### config.mk
export PLATFORM = asap7
export DESIGN_NAME = lcdi_stream_gen2_flat
export DESIGN_NICKNAME = d
export VERILOG_FILES = /design/src/rtl/lcdi_stream_gen2_if.sv /design/src/rtl/lcdi_stream_gen2.sv /design/src/flat_wrapper.sv
export SDC_FILE = /design/constraint.sdc
export NUM_CORES = 1
export LEC_CHECK = 0
export ABC_AREA = 0
export BUFFER_PORTS_ARGS = -buffer_cell BUFx4_ASAP7_75t_R
export CAP_MARGIN = 20
export CORE_MARGIN = 1.2
export CORE_UTILIZATION = 50
export CORNER = WC
export CTS_CLUSTER_DIAMETER = 40
export DETAILED_ROUTE_END_ITERATION = 10
export HOLD_SLACK_MARGIN = 6.0
export PLACE_DENSITY = 0.7
export SYNTH_ARGS = -nofsm -noshare
export SYNTH_HDL_FRONTEND = slang
export SYNTH_SLANG_ARGS = --single-unit
### constraint.sdc
# times in ps, capacitances in fF
create_clock -name clk -period 590 [get_ports clk]
set_input_delay 118 -clock clk [delete_from_list [all_inputs] [get_ports clk]]
set_output_delay 118 -clock clk [all_outputs]
set_load 2 [all_outputs]
### src/rtl/lcdi_stream_gen2_if.sv
// Pixel-stream bundle between the LCDI frame-timing generator and its source/sink.
// The block itself uses the slave view; the surrounding source/packer uses master.
interface lcdi_stream_gen2_if #(
  parameter int unsigned DATA_WIDTH = 8,
  parameter int unsigned NUM_CH     = 3
);
  logic                         frame_start;
  logic [1:0]                   mode;
  logic [NUM_CH*DATA_WIDTH-1:0] data_in;
  logic                         data_in_valid;
  logic [NUM_CH*DATA_WIDTH-1:0] data_out;
  logic                         data_out_valid;
  logic                         line_end;
  logic                         frame_end;
  logic                         busy;

  modport master (
    output frame_start, mode, data_in,
    input  data_in_valid, data_out, data_out_valid, line_end, frame_end, busy
  );

  modport slave (
    input  frame_start, mode, data_in,
    output data_in_valid, data_out, data_out_valid, line_end, frame_end, busy
  );
endinterface

### src/rtl/lcdi_stream_gen2.sv
// LCDI line/column stream generator: frame timing, 2-stage pixel pipeline with
// passthrough, horizontal 2-tap average or channel-adjacent average modes.
module lcdi_stream_gen2 #(
  parameter int unsigned DATA_WIDTH = 8,
  parameter int unsigned NUM_CH     = 3,
  parameter int unsigned IMG_W      = 640,
  parameter int unsigned IMG_H      = 480,
  parameter int unsigned H_BLANK    = 0
) (
  input  logic                clk,
  input  logic                rst_n,
  lcdi_stream_gen2_if.slave   bus
);

  localparam int unsigned DW       = DATA_WIDTH;
  localparam int unsigned PW       = NUM_CH * DW;
  localparam int unsigned COL_W    = (IMG_W > 1) ? $clog2(IMG_W) : 1;
  localparam int unsigned ROW_W    = (IMG_H > 1) ? $clog2(IMG_H) : 1;
  localparam int unsigned HB_W     = (H_BLANK > 1) ? $clog2(H_BLANK) : 1;
  localparam int unsigned HB_LAST  = (H_BLANK > 0) ? H_BLANK - 1 : 0;
  localparam int unsigned LAST_COL = IMG_W - 1;
  localparam int unsigned LAST_ROW = IMG_H - 1;

  typedef enum logic [1:0] {IDLE, ACTIVE, HBLANK, FLUSH} state_t;

  state_t            state;
  logic [COL_W-1:0]  col;
  logic [ROW_W-1:0]  row;
  logic [HB_W-1:0]   hb_cnt;
  logic              fl_cnt;
  logic [1:0]        mode_q;
  logic              fetch;
  logic              busy_q;

  logic              s1_valid;
  logic [PW-1:0]     s1_data;
  logic              s1_first;
  logic              s1_last_col;
  logic              s1_last_row;

  logic [PW-1:0]     prev;
  logic [PW-1:0]     proc;
  logic [PW+DW-1:0]  ext;
  logic [PW-1:0]     data_out_q;
  logic              out_valid;
  logic              line_end_q;
  logic              frame_end_q;

  function automatic logic [DW-1:0] avg(input logic [DW-1:0] a, input logic [DW-1:0] b);
    logic [DW:0] s;
    s = {1'b0, a} + {1'b0, b} + (DW+1)'(1);
    return s[DW:1];
  endfunction

  // Frame timing: fetch strobe, line/row counters, blanking and drain.
  always_ff @(posedge clk or negedge rst_n) begin
    if (!rst_n) begin
      state  <= IDLE;
      col    <= '0;
      row    <= '0;
      hb_cnt <= '0;
      fl_cnt <= 1'b0;
      mode_q <= 2'd0;
      fetch  <= 1'b0;
      busy_q <= 1'b0;
    end else begin
      case (state)
        IDLE: begin
          if (bus.frame_start) begin
            state  <= ACTIVE;
            mode_q <= bus.mode;
            col    <= '0;
            row    <= '0;
            fetch  <= 1'b1;
            busy_q <= 1'b1;
          end
        end
        ACTIVE: begin
          if (col == COL_W'(LAST_COL)) begin
            col <= '0;
            if (row == ROW_W'(LAST_ROW)) begin
              state  <= FLUSH;
              fetch  <= 1'b0;
              fl_cnt <= 1'b0;
            end else begin
              row <= row + ROW_W'(1);
              if (H_BLANK != 0) begin
                state  <= HBLANK;
                fetch  <= 1'b0;
                hb_cnt <= '0;
              end
            end
          end else begin
            col <= col + COL_W'(1);
          end
        end
        HBLANK: begin
          if (hb_cnt == HB_W'(HB_LAST)) begin
            state <= ACTIVE;
            fetch <= 1'b1;
          end else begin
            hb_cnt <= hb_cnt + HB_W'(1);
          end
        end
        FLUSH: begin
          // Two drain cycles cover the pipeline; busy drops right after frame_end.
          if (fl_cnt) begin
            state  <= IDLE;
            busy_q <= 1'b0;
          end else begin
            fl_cnt <= 1'b1;
          end
        end
        default: state <= IDLE;
      endcase
    end
  end

  // Stage 1: capture the fetched pixel with its position flags.
  always_ff @(posedge clk or negedge rst_n) begin
    if (!rst_n) begin
      s1_valid    <= 1'b0;
      s1_data     <= '0;
      s1_first    <= 1'b0;
      s1_last_col <= 1'b0;
      s1_last_row <= 1'b0;
    end else begin
      s1_valid <= fetch;
      if (fetch) begin
        s1_data     <= bus.data_in;
        s1_first    <= (col == '0);
        s1_last_col <= (col == COL_W'(LAST_COL));
        s1_last_row <= (row == ROW_W'(LAST_ROW));
      end
    end
  end

  // Duplicating the top channel makes its self-average an identity.
  assign ext = {s1_data[PW-1 -: DW], s1_data};

  always_comb begin
    proc = s1_data;
    for (int k = 0; k < int'(NUM_CH); k++) begin
      case (mode_q)
        2'd1: begin
          if (!s1_first) proc[k*DW +: DW] = avg(prev[k*DW +: DW], s1_data[k*DW +: DW]);
        end
        2'd2: proc[k*DW +: DW] = avg(ext[k*DW +: DW], ext[(k+1)*DW +: DW]);
        default: ;
      endcase
    end
  end

  // Stage 2: registered result and markers; prev is cleared at each line end.
  always_ff @(posedge clk or negedge rst_n) begin
    if (!rst_n) begin
      prev        <= '0;
      data_out_q  <= '0;
      out_valid   <= 1'b0;
      line_end_q  <= 1'b0;
      frame_end_q <= 1'b0;
    end else begin
      out_valid   <= s1_valid;
      line_end_q  <= s1_valid & s1_last_col;
      frame_end_q <= s1_valid & s1_last_col & s1_last_row;
      if (s1_valid) begin
        data_out_q <= proc;
        prev       <= s1_last_col ? '0 : s1_data;
      end
    end
  end

  assign bus.data_in_valid  = fetch;
  assign bus.data_out       = data_out_q;
  assign bus.data_out_valid = out_valid;
  assign bus.line_end       = line_end_q;
  assign bus.frame_end      = frame_end_q;
  assign bus.busy           = busy_q;

endmodule

### src/flat_wrapper.sv
// flat-port wrapper written by rule: the top's interface ports become plain ports
module lcdi_stream_gen2_flat 
#(
  parameter int unsigned DATA_WIDTH = 8,
  parameter int unsigned NUM_CH     = 3,
  parameter int unsigned IMG_W      = 640,
  parameter int unsigned IMG_H      = 480,
  parameter int unsigned H_BLANK    = 0
)
  (clk, rst_n, bus_frame_start, bus_mode, bus_data_in, bus_data_in_valid, bus_data_out, bus_data_out_valid, bus_line_end, bus_frame_end, bus_busy);
  lcdi_stream_gen2_if #(.DATA_WIDTH(DATA_WIDTH), .NUM_CH(NUM_CH)) bus_i ();
  input  logic clk;
  input  logic rst_n;
  input wire logic [$bits(bus_i.frame_start)-1:0] bus_frame_start;
  input wire logic [$bits(bus_i.mode)-1:0] bus_mode;
  input wire logic [$bits(bus_i.data_in)-1:0] bus_data_in;
  output wire logic [$bits(bus_i.data_in_valid)-1:0] bus_data_in_valid;
  output wire logic [$bits(bus_i.data_out)-1:0] bus_data_out;
  output wire logic [$bits(bus_i.data_out_valid)-1:0] bus_data_out_valid;
  output wire logic [$bits(bus_i.line_end)-1:0] bus_line_end;
  output wire logic [$bits(bus_i.frame_end)-1:0] bus_frame_end;
  output wire logic [$bits(bus_i.busy)-1:0] bus_busy;
  assign bus_i.frame_start = bus_frame_start;
  assign bus_i.mode = bus_mode;
  assign bus_i.data_in = bus_data_in;
  assign bus_data_in_valid = bus_i.data_in_valid;
  assign bus_data_out = bus_i.data_out;
  assign bus_data_out_valid = bus_i.data_out_valid;
  assign bus_line_end = bus_i.line_end;
  assign bus_frame_end = bus_i.frame_end;
  assign bus_busy = bus_i.busy;
  lcdi_stream_gen2 #(.DATA_WIDTH(DATA_WIDTH), .NUM_CH(NUM_CH), .IMG_W(IMG_W), .IMG_H(IMG_H), .H_BLANK(H_BLANK)) u_core (.clk(clk), .rst_n(rst_n), .bus(bus_i));
endmodule
# After elaboration in Yosys (flattened, before gate mapping)
# Cells that the tools add are included.
word_totals:
  mem_bits_rw: 0
  n_memories: 0
  regBits: 106
  latchBits: 0
  word_cells: 90
  rom_bits: 0
  in_bits: 29
classes:
  n_eq_ne: 13
  order_cmp: 0
  addsub: 15
  n_bitwise: 2
  muxes: 29
  mul: 0
  shifts: 0
  n_div: 0
  n_reduce_logical: 13
op_table:
  columns: ["op", "n"]
  rows:
  - ["adder 9 x 1 -> 9 bit, second input constant", 7]
  - ["adder 8 x 8 -> 9 bit", 6]
  - ["one-hot mux 8 bit (2 select lines)", 3]
  - ["two-way mux 9 bit", 3]
  - ["two-way mux 24 bit", 1]
  - ["two-way mux 8 bit", 3]
  - ["two-way mux 10 bit", 2]
  - ["one-hot mux 10 bit (2 select lines)", 1]
  - ["one-hot mux 9 bit (2 select lines)", 1]
  - ["adder 10 x 1 -> 10 bit, second input constant", 1]
  - ["equality test 10 bit, second input constant", 1]
  - ["logical NOT 10 bit", 1]
  - ["two-way mux 2 bit", 5]
  - ["AND reduction 5 bit", 2]
  - ["equality test 9 bit, second input constant", 1]
  - ["one-hot mux 2 bit (4 select lines)", 1]
  - ["equality test 2 bit, second input constant", 3]
  - ["two-way mux 1 bit", 6]
  - ["!= test 2 x 1 -> 1 bit, second input constant", 3]
  - ["!= test 2 bit, second input constant", 3]
  - ["AND reduction 3 bit", 2]
  - ["nonzero test 2 bit", 3]
  - ["equality test 2 x 1 -> 1 bit, second input constant", 2]
  - ["one-hot mux 1 bit (2 select lines)", 2]
  - ["7 further kinds", 9]

# Longest topological paths before layout
# Gate-level depths: netlist of run 1.
logic_depth:
  ltp_word: 4
  ltp_mapped: 10
  mapped_depth_nobuf: 9

# Worst setup path before layout of run 1
# Ideal clock, no wire load.
synth_timing:
  kind: "reg2reg"
  start: "register u_core.s1_data[9]"
  end: "register u_core.data_out_q[14], in the netlist u_core.bus.data_out[14]"
  required_ps: 577.8
  setup_ps: 12.2
  period_less_slack_ps: 562.5
  stages_incl_launch_ff: 10
  arrival_time_ps: 550.3
  setup_slack_ps: 27.5
  path_cell_list: "DFFASRHQNx1 INVx1 FAx1 INVx1 FAx1 MAJx2 OA21x2 OA211x2 OR4x1 OA22x2"
synth_between:
  elab_chain_len: 4
synth_rtl:
  columns: ["element", "line_no", "text"]
  rows:
  - ["from (decl)", "lcdi_stream_gen2.sv:36", "logic [PW-1:0] s1_data;"]
  - ["from (signal assigned)", "lcdi_stream_gen2.sv:130", "s1_data <= bus.data_in;"]
  - ["adder 8 x 8 -> 9 bit", "lcdi_stream_gen2.sv:51", "s = {1'b0, a} + {1'b0, b} + (DW+1)'(1);"]
  - ["adder 9 x 1 -> 9 bit", "lcdi_stream_gen2.sv:51", null]
  - ["two-way mux 8 bit", "lcdi_stream_gen2.sv:146", "if (!s1_first) proc[k*DW +: DW] = avg(prev[k*DW +: DW], s1_data[k*DW +: DW]);"]
  - ["one-hot mux 8 bit (2 select lines) (*)", "lcdi_stream_gen2.sv:144", "case (mode_q)"]
  - ["to (signal assigned)", "lcdi_stream_gen2.sv:167", "data_out_q <= proc;"]
  - ["to (decl)", "lcdi_stream_gen2.sv:44", "logic [PW-1:0] data_out_q;"]
# Mark *: on every way between the ends. The rest lies on a longest branch, timed or not.
# A chain may end at the register's enable or synchronous reset.

# Final worst setup path of run 1
layout_timing:
  start: "register u_core.s1_data[9]"
  end: "register u_core.data_out_q[6], in the netlist u_core.bus.data_out[6]"
layout_between:
  elab_chain_len: 3
layout_rtl:
  columns: ["element", "line_no"]
  rows:
  - ["adder 8 x 8 -> 9 bit", "lcdi_stream_gen2.sv:51"]
  - ["adder 9 x 1 -> 9 bit", "lcdi_stream_gen2.sv:51"]
  - ["one-hot mux 8 bit (2 select lines)", "lcdi_stream_gen2.sv:144"]
# No other way between the ends.

==> impl_metrics.env, run 1 <==
export IMPL_ant_nets=0
export IMPL_die_y_um=16.9
export IMPL_fin_nets=918
export IMPL_slew_viol_final=0
export IMPL_crit_chain="INVx1, FAx1, INVx1, FAx1, MAJx2, OA21x2, OA211x2, OR4x1, OA22x2"
export IMPL_area_growth_pct=12.7
export IMPL_synth_top_cell_area_share_pct=37.6
export IMPL_cts_setup_buffers=0
export IMPL_min_path_type="input port to register"
export IMPL_crit_buf_inv=2
export IMPL_pre_cts_ws_ps=38.9
export IMPL_drtPass1Iterations=4
export IMPL_clkSinkCount=105
export IMPL_cts_resized=0
export IMPL_fp_dieW_um=16.9
export IMPL_drcViolationCount=0
export IMPL_vias=7546
export IMPL_worstRegToRegCells=9
export IMPL_clk_latency_ps=101
export IMPL_r2r_slack_ps=26
export IMPL_root_buffer="BUFx4"
export IMPL_whs_ps=49.3
export IMPL_worst_pin_slew_ps=224
export IMPL_grt_pass1_vias=6889
export IMPL_post_drt_via_cell_ratio=7.61
export IMPL_power_w=0.00127
export IMPL_rsz0062_at_grt="false"
export IMPL_async_flop_share_pct=100
export IMPL_drt_total_wl_mm=2.21
export IMPL_syn_inst=740
export IMPL_timing_final_crit_share_pct=95.6
export IMPL_rows=53
export IMPL_yosys_warnings=1
export IMPL_worst_endpoint_arrival_ps=658
export IMPL_ys_seq_elements=105
export IMPL_syn_cell_area_um2=106
export IMPL_maxCapViolCount=0
export IMPL_timing_rr_start="u_core.s1_data[9]"
export IMPL_avgSynthCellArea_um2=0.143
export IMPL_seq_area_frac_synth_pct=37.6
export IMPL_min_to="u_core.s1_data[21]"
export IMPL_cts_buffer_depth=2
export IMPL_dp_hpwl_mm=1.60
export IMPL_worstPathMaxFanout=4
export IMPL_ioPinCount=58
export IMPL_cp_slowest_cell="DFFASRHQNx1"
export IMPL_p_leak_nw=1110
export IMPL_vdd_ir_drop_worst_mv=3.14
export IMPL_gp_congestion=0.584
export IMPL_most_common_layout_cells="DFFASRHQNx1, TIEHIx1, INVx1"
export IMPL_hp_start="bus_data_in[21]"
export IMPL_start_util_pct=51.1
export IMPL_tritoncts_num_buffers=9
export IMPL_final_util_pct=57.6
export IMPL_port_buffers=57
export IMPL_start_kind="register"
export IMPL_hold_path_depth=3
export IMPL_num_antenna_cells=0
export IMPL_hold_violations=0
export IMPL_r2r_end="u_core.bus.data_out[6]"
export IMPL_ys_flop_type="DFFASRHQNx1"
export IMPL_criticalPathCategory="register to register"
export IMPL_period_needed_ps=564
export IMPL_clock_fmax_mhz=1770
export IMPL_synthTopCellsByArea="DFFASRHQNx1, AO21x1, OAI22x1"
export IMPL_status="finished, final reports clean"
export IMPL_synth_top_area_cell="DFFASRHQNx1"
export IMPL_drt_iter0_drc=197
export IMPL_drive_gt1_share_pct=31.9
export IMPL_holdBufCountCts=0
export IMPL_cts_max_level=3
export IMPL_coreArea_um2=207
export IMPL_cp_top_family="adder cells"
export IMPL_routedWlPerCell_um=2.22
export IMPL_die_area_um2=287
export IMPL_grt_util_all_layers_pct=9.55
export IMPL_clkTransAtPathRegs_ps=49
export IMPL_overflow=0
export IMPL_cp_required_ps=684
export IMPL_grt_pass1_wl_mm=3.54
export IMPL_p_per_area_nw_per_um2=10600
export IMPL_layout_setup_ws_ps=26.1
export IMPL_setup_viol_count_final=0
export IMPL_grt_max_degree=59
export IMPL_setup_worst_path_end_class="register"
export IMPL_cts_tree="built"
export IMPL_synth_cell_types=49
export IMPL_tns_ps=0
export IMPL_slowest_delay_ps=101
export IMPL_clock_skew_ps=9.55
export IMPL_relSlewSlack_pct=30.0
[worst register-to-register path, stage delays in order, from the launching register on]
cell	delay [ps]
DFFASRHQNx1	101
INVx1	61
FAx1	64
INVx1	34
FAx1	47
MAJx2	60
OA21x2	44
OA211x2	49
OR4x1	57
OA22x2	43
[kinds of logic after synthesis]
logic type	after synthesis	share of synthesized area, %
other	1	0.0413
xor gates and xnor gates	42	6.37
adders and majority gates	19	2.91
AOI/OAI and AO/OA	249	29.1
and+or+nand+nor	177	16.0
DFF	105	37.6
buffers and inverters	147	8.01
[cells in the mapped netlist (3+ instances only)]
master,number
AND2x2,37
AND3x1,12
AND4x1,10
AO21x1,61
AO221x1,14
AO22x1,11
AO31x2,4
AO32x1,5
AOI211x1,7
AOI21x1,10
AOI22x1,13
BUFx2,55
DFFASRHQNx1,105
FAx1,8
INVx1,85
MAJx2,11
NAND2x1,33
NAND3x1,5
NOR2x1,18
NOR3x1,4
OA211x2,25
OA21x2,22
OA22x2,6
OA31x2,3
OAI21x1,26
OAI22x1,35
OR2x2,13
OR3x1,24
OR4x1,8
XNOR2x2,26
XOR2x2,16
[worst max path at each step]
stage,startpoint,endpoint,slack [ps],depth (start not counted)
5_1_grt,u_core.s1_data[9],u_core.bus.data_out[6],9,9
4_1_cts,u_core.s1_data[9],u_core.bus.data_out[6],29,9
3_3_place_gp,u_core.s1_data[9],u_core.bus.data_out[6],44,9
2_1_floorplan,u_core.s1_data[9],u_core.bus.data_out[14],28,9
3_5_place_dp,u_core.s1_data[9],u_core.bus.data_out[6],39,9
6_report,u_core.s1_data[9],u_core.bus.data_out[6],26,9
[where the power goes]
group | total, W | switching, W | leakage (nW) | internal [W]
clock | 0.0000954 | 0.0000577 | 30.7 | 0.0000377
combinational | 0.000809 | 0.000390 | 846 | 0.000418
sequential | 0.000360 | 0.000104 | 233 | 0.000256
total | 0.00127 | 0.000552 | 1110 | 0.000712
[registers in the layout, summed over array words and instances (netlist names), 2 cells and up]
name and count:
u_core.bus.data_out 24, u_core.mode_q 2, u_core.row 9, u_core.col 10
u_core.prev 24, u_core.state 2, u_core.s1_data 24
[routing by layer]
layer | wire [µm] | part of all wire, % | up-vias | global-route usage (%)
M1 | - | - | 2754 | -
M4 | 173 | 7.8 | 52 | 1.66
M5 | 52 | 2.4 | 0 | 2.10
M6 | 0 | 0 | 0 | 0
M7 | 0 | 0 | - | 0
M3 | 1160 | 53 | 444 | 20.2
M2 | 820 | 37 | 4296 | 22.5
[through the flow]
| step | instances | cell area, µm² |
|---|---|---|
| after global routing | 992 | 119 |
| after global placement | 976 | 117 |
| after detailed placement | 976 | 117 |
| final | 992 | 119 |
| after floorplan | 844 | 110 |
| after CTS | 992 | 119 |
[layout make-up]
cell class / count / area (µm²)
clock buffer: 13 / 1.44
fill: 1070 / 87.9
inverter: 86 / 3.82
multi-input combinational: 487 / 57.5
tap: 106 / 3.09
clock inverter: 3 / 0.787
timing repair buffer: 87 / 8.19
tie: 105 / 4.59
sequential: 105 / 39.8
No activity file was read; power rests on OpenSTA's default activity.
==> run 2, diff against run 1 <==
- clock period: 590 -> 710 ps (I/O delays scaled with it)
==> impl_metrics.env, run 2 (same netlist as run 1, synthesis figures left out) <==
export IMPL_status="finished, final reports clean"
export IMPL_vias=7496
export IMPL_clk_latency_ps=103
export IMPL_min_path_type="input port to register"
export IMPL_cts_resized=0
export IMPL_hold_violations=0
export IMPL_grt_pass1_vias=6970
export IMPL_drt_total_wl_mm=2.22
export IMPL_cp_top_family="adder cells"
export IMPL_drcViolationCount=0
export IMPL_die_area_um2=287
export IMPL_layout_setup_ws_ps=101
export IMPL_grt_util_all_layers_pct=9.53
export IMPL_cp_required_ps=781
export IMPL_cts_buffer_depth=2
export IMPL_timing_final_crit_share_pct=85.8
export IMPL_wl_m3_mm=1.18
export IMPL_worst_endpoint_arrival_ps=681
export IMPL_cts_max_level=3
export IMPL_start_util_pct=51.1
export IMPL_hp_start="bus_data_in[3]"
export IMPL_routedWlPerCell_um=2.28
export IMPL_cts_tree="built"
export IMPL_ioPinCount=58
export IMPL_maxCapViolCount=0
export IMPL_p_leak_nw=1090
export IMPL_m2Wirelength_um=794
export IMPL_gp_congestion=0.577
export IMPL_area_growth_pct=11.3
export IMPL_r2r_slack_ps=101
export IMPL_clock_skew_ps=10.5
export IMPL_drtPass1Iterations=4
export IMPL_p_per_area_nw_per_um2=8860
export IMPL_most_common_layout_cells="DFFASRHQNx1, TIEHIx1, INVx1"
export IMPL_vdd_ir_drop_worst_mv=2.38
export IMPL_rows=53
export IMPL_critPathLaunch="u_core.s1_data[9]"
export IMPL_rsz0062_at_grt="false"
export IMPL_num_antenna_cells=0
export IMPL_grt_max_degree=62
export IMPL_setup_worst_path_end_class="register"
export IMPL_crit_buf_inv=2
export IMPL_timing_rr_start="u_core.s1_data[9]"
export IMPL_start_kind="register"
export IMPL_cts_setup_buffers=0
export IMPL_fp_dieW_um=16.9
export IMPL_slew_viol_final=0
export IMPL_tns_ps=0
export IMPL_coreArea_um2=207
export IMPL_clkTransAtPathRegs_ps=51
export IMPL_finalNonFillerCells=974
export IMPL_tritoncts_num_buffers=9
export IMPL_drt_iter0_drc=207
export IMPL_worst_pin_slew_ps=285
export IMPL_setup_viol_count_final=0
export IMPL_criticalPathCategory="register to register"
export IMPL_pre_cts_ws_ps=115
export IMPL_worstPathMaxFanout=6
export IMPL_fin_nets=900
export IMPL_clkSinkCount=105
export IMPL_port_buffers=57
export IMPL_ant_nets=0
export IMPL_relSlewSlack_pct=10.9
export IMPL_grt_pass1_wl_mm=3.54
export IMPL_cp_slowest_cell="DFFASRHQNx1"
export IMPL_holdBufCountCts=0
export IMPL_clock_fmax_mhz=1640
export IMPL_slowest_delay_ps=119
export IMPL_post_drt_via_cell_ratio=7.70
export IMPL_place_inst=958
export IMPL_m4WireLength_um=193
export IMPL_overflow=0
export IMPL_root_buffer="BUFx4"
export IMPL_die_y_um=16.9
export IMPL_drive_gt1_share_pct=30.5
export IMPL_crit_chain="INVx1, FAx1, INVx1, FAx1, MAJx2, MAJx2, XNOR2x2, OAI22x1, AO221x1"
export IMPL_period_needed_ps=609
export IMPL_dp_hpwl_mm=1.58
-- run 2: cell count changes in the layout (fill, tap and decap cells not counted), sizes merged --
cell  previous run  this run
BUF            100        80
INV             87        89
-- run 2: power by group --
group          switching (W)  internal, W
Clock              0.0000496    0.0000302
Sequential          0.000106     0.000213
Combinational       0.000303     0.000340
Total               0.000459     0.000583
-- run 2: path summary, 6_finish.rpt --
| kind | to | cells after the start |
|---|---|---|
| worst min-delay path | u_core.s1_data[3] | 2 |
| max in group asynchronous | u_core.prev[20] | 2 |
| worst max register to register | u_core.bus.data_out[12] | 9 |
| min in group asynchronous | u_core.bus.data_out[3] | 1 |
| worst min register to register | u_core.s1_last_row | 1 |
| worst max-delay path | u_core.bus.data_out[12] | 9 |
-- run 2: worst register-to-register path, delay by kind of cell, from the launching register on --
family | cells | stage delay (ps)
compound gates | 2 | 66
xor+xnor | 1 | 55
fa+ha+maj | 4 | 238
buf+inv | 2 | 101
flops | 1 | 119
-- run 2: stage by stage --
| stage | instance area, µm² | util [%] | total power [W] | hold slack (ps) |
|---|---|---|---|---|
| final | 118 | 56.9 | 0.00104 | 71.2 |
| after detailed placement | 116 | 55.8 | 0.000962 | 83.6 |
| after CTS | 118 | 56.9 | 0.00104 | 68.8 |
| after global routing | 118 | 56.9 | 0.00108 | 63.1 |
| after floorplan | 110 | - | 0.000879 | 78.7 |
| after global placement | 116 | 55.8 | 0.000952 | 81.0 |
-- run 2: layout make-up --
type,count,area [µm²]
multi-input combinational,487,57.5
clock buffer,11,1.30
fill,1105,89.4
sequential,105,39.8
clock inverter,5,0.933
inverter,86,3.82
timing repair buffer,69,6.72
tap,106,3.09
tie,105,4.59
-- run 2: metal layers --
layer,share of wire (%),track usage [%],vias up
M1,-,-,2718
M6,0,0,0
M2,36,21.5,4286
M5,2.3,2.06,0
M4,8.7,2.11,56
M3,53,20.6,436
M7,0,0,-
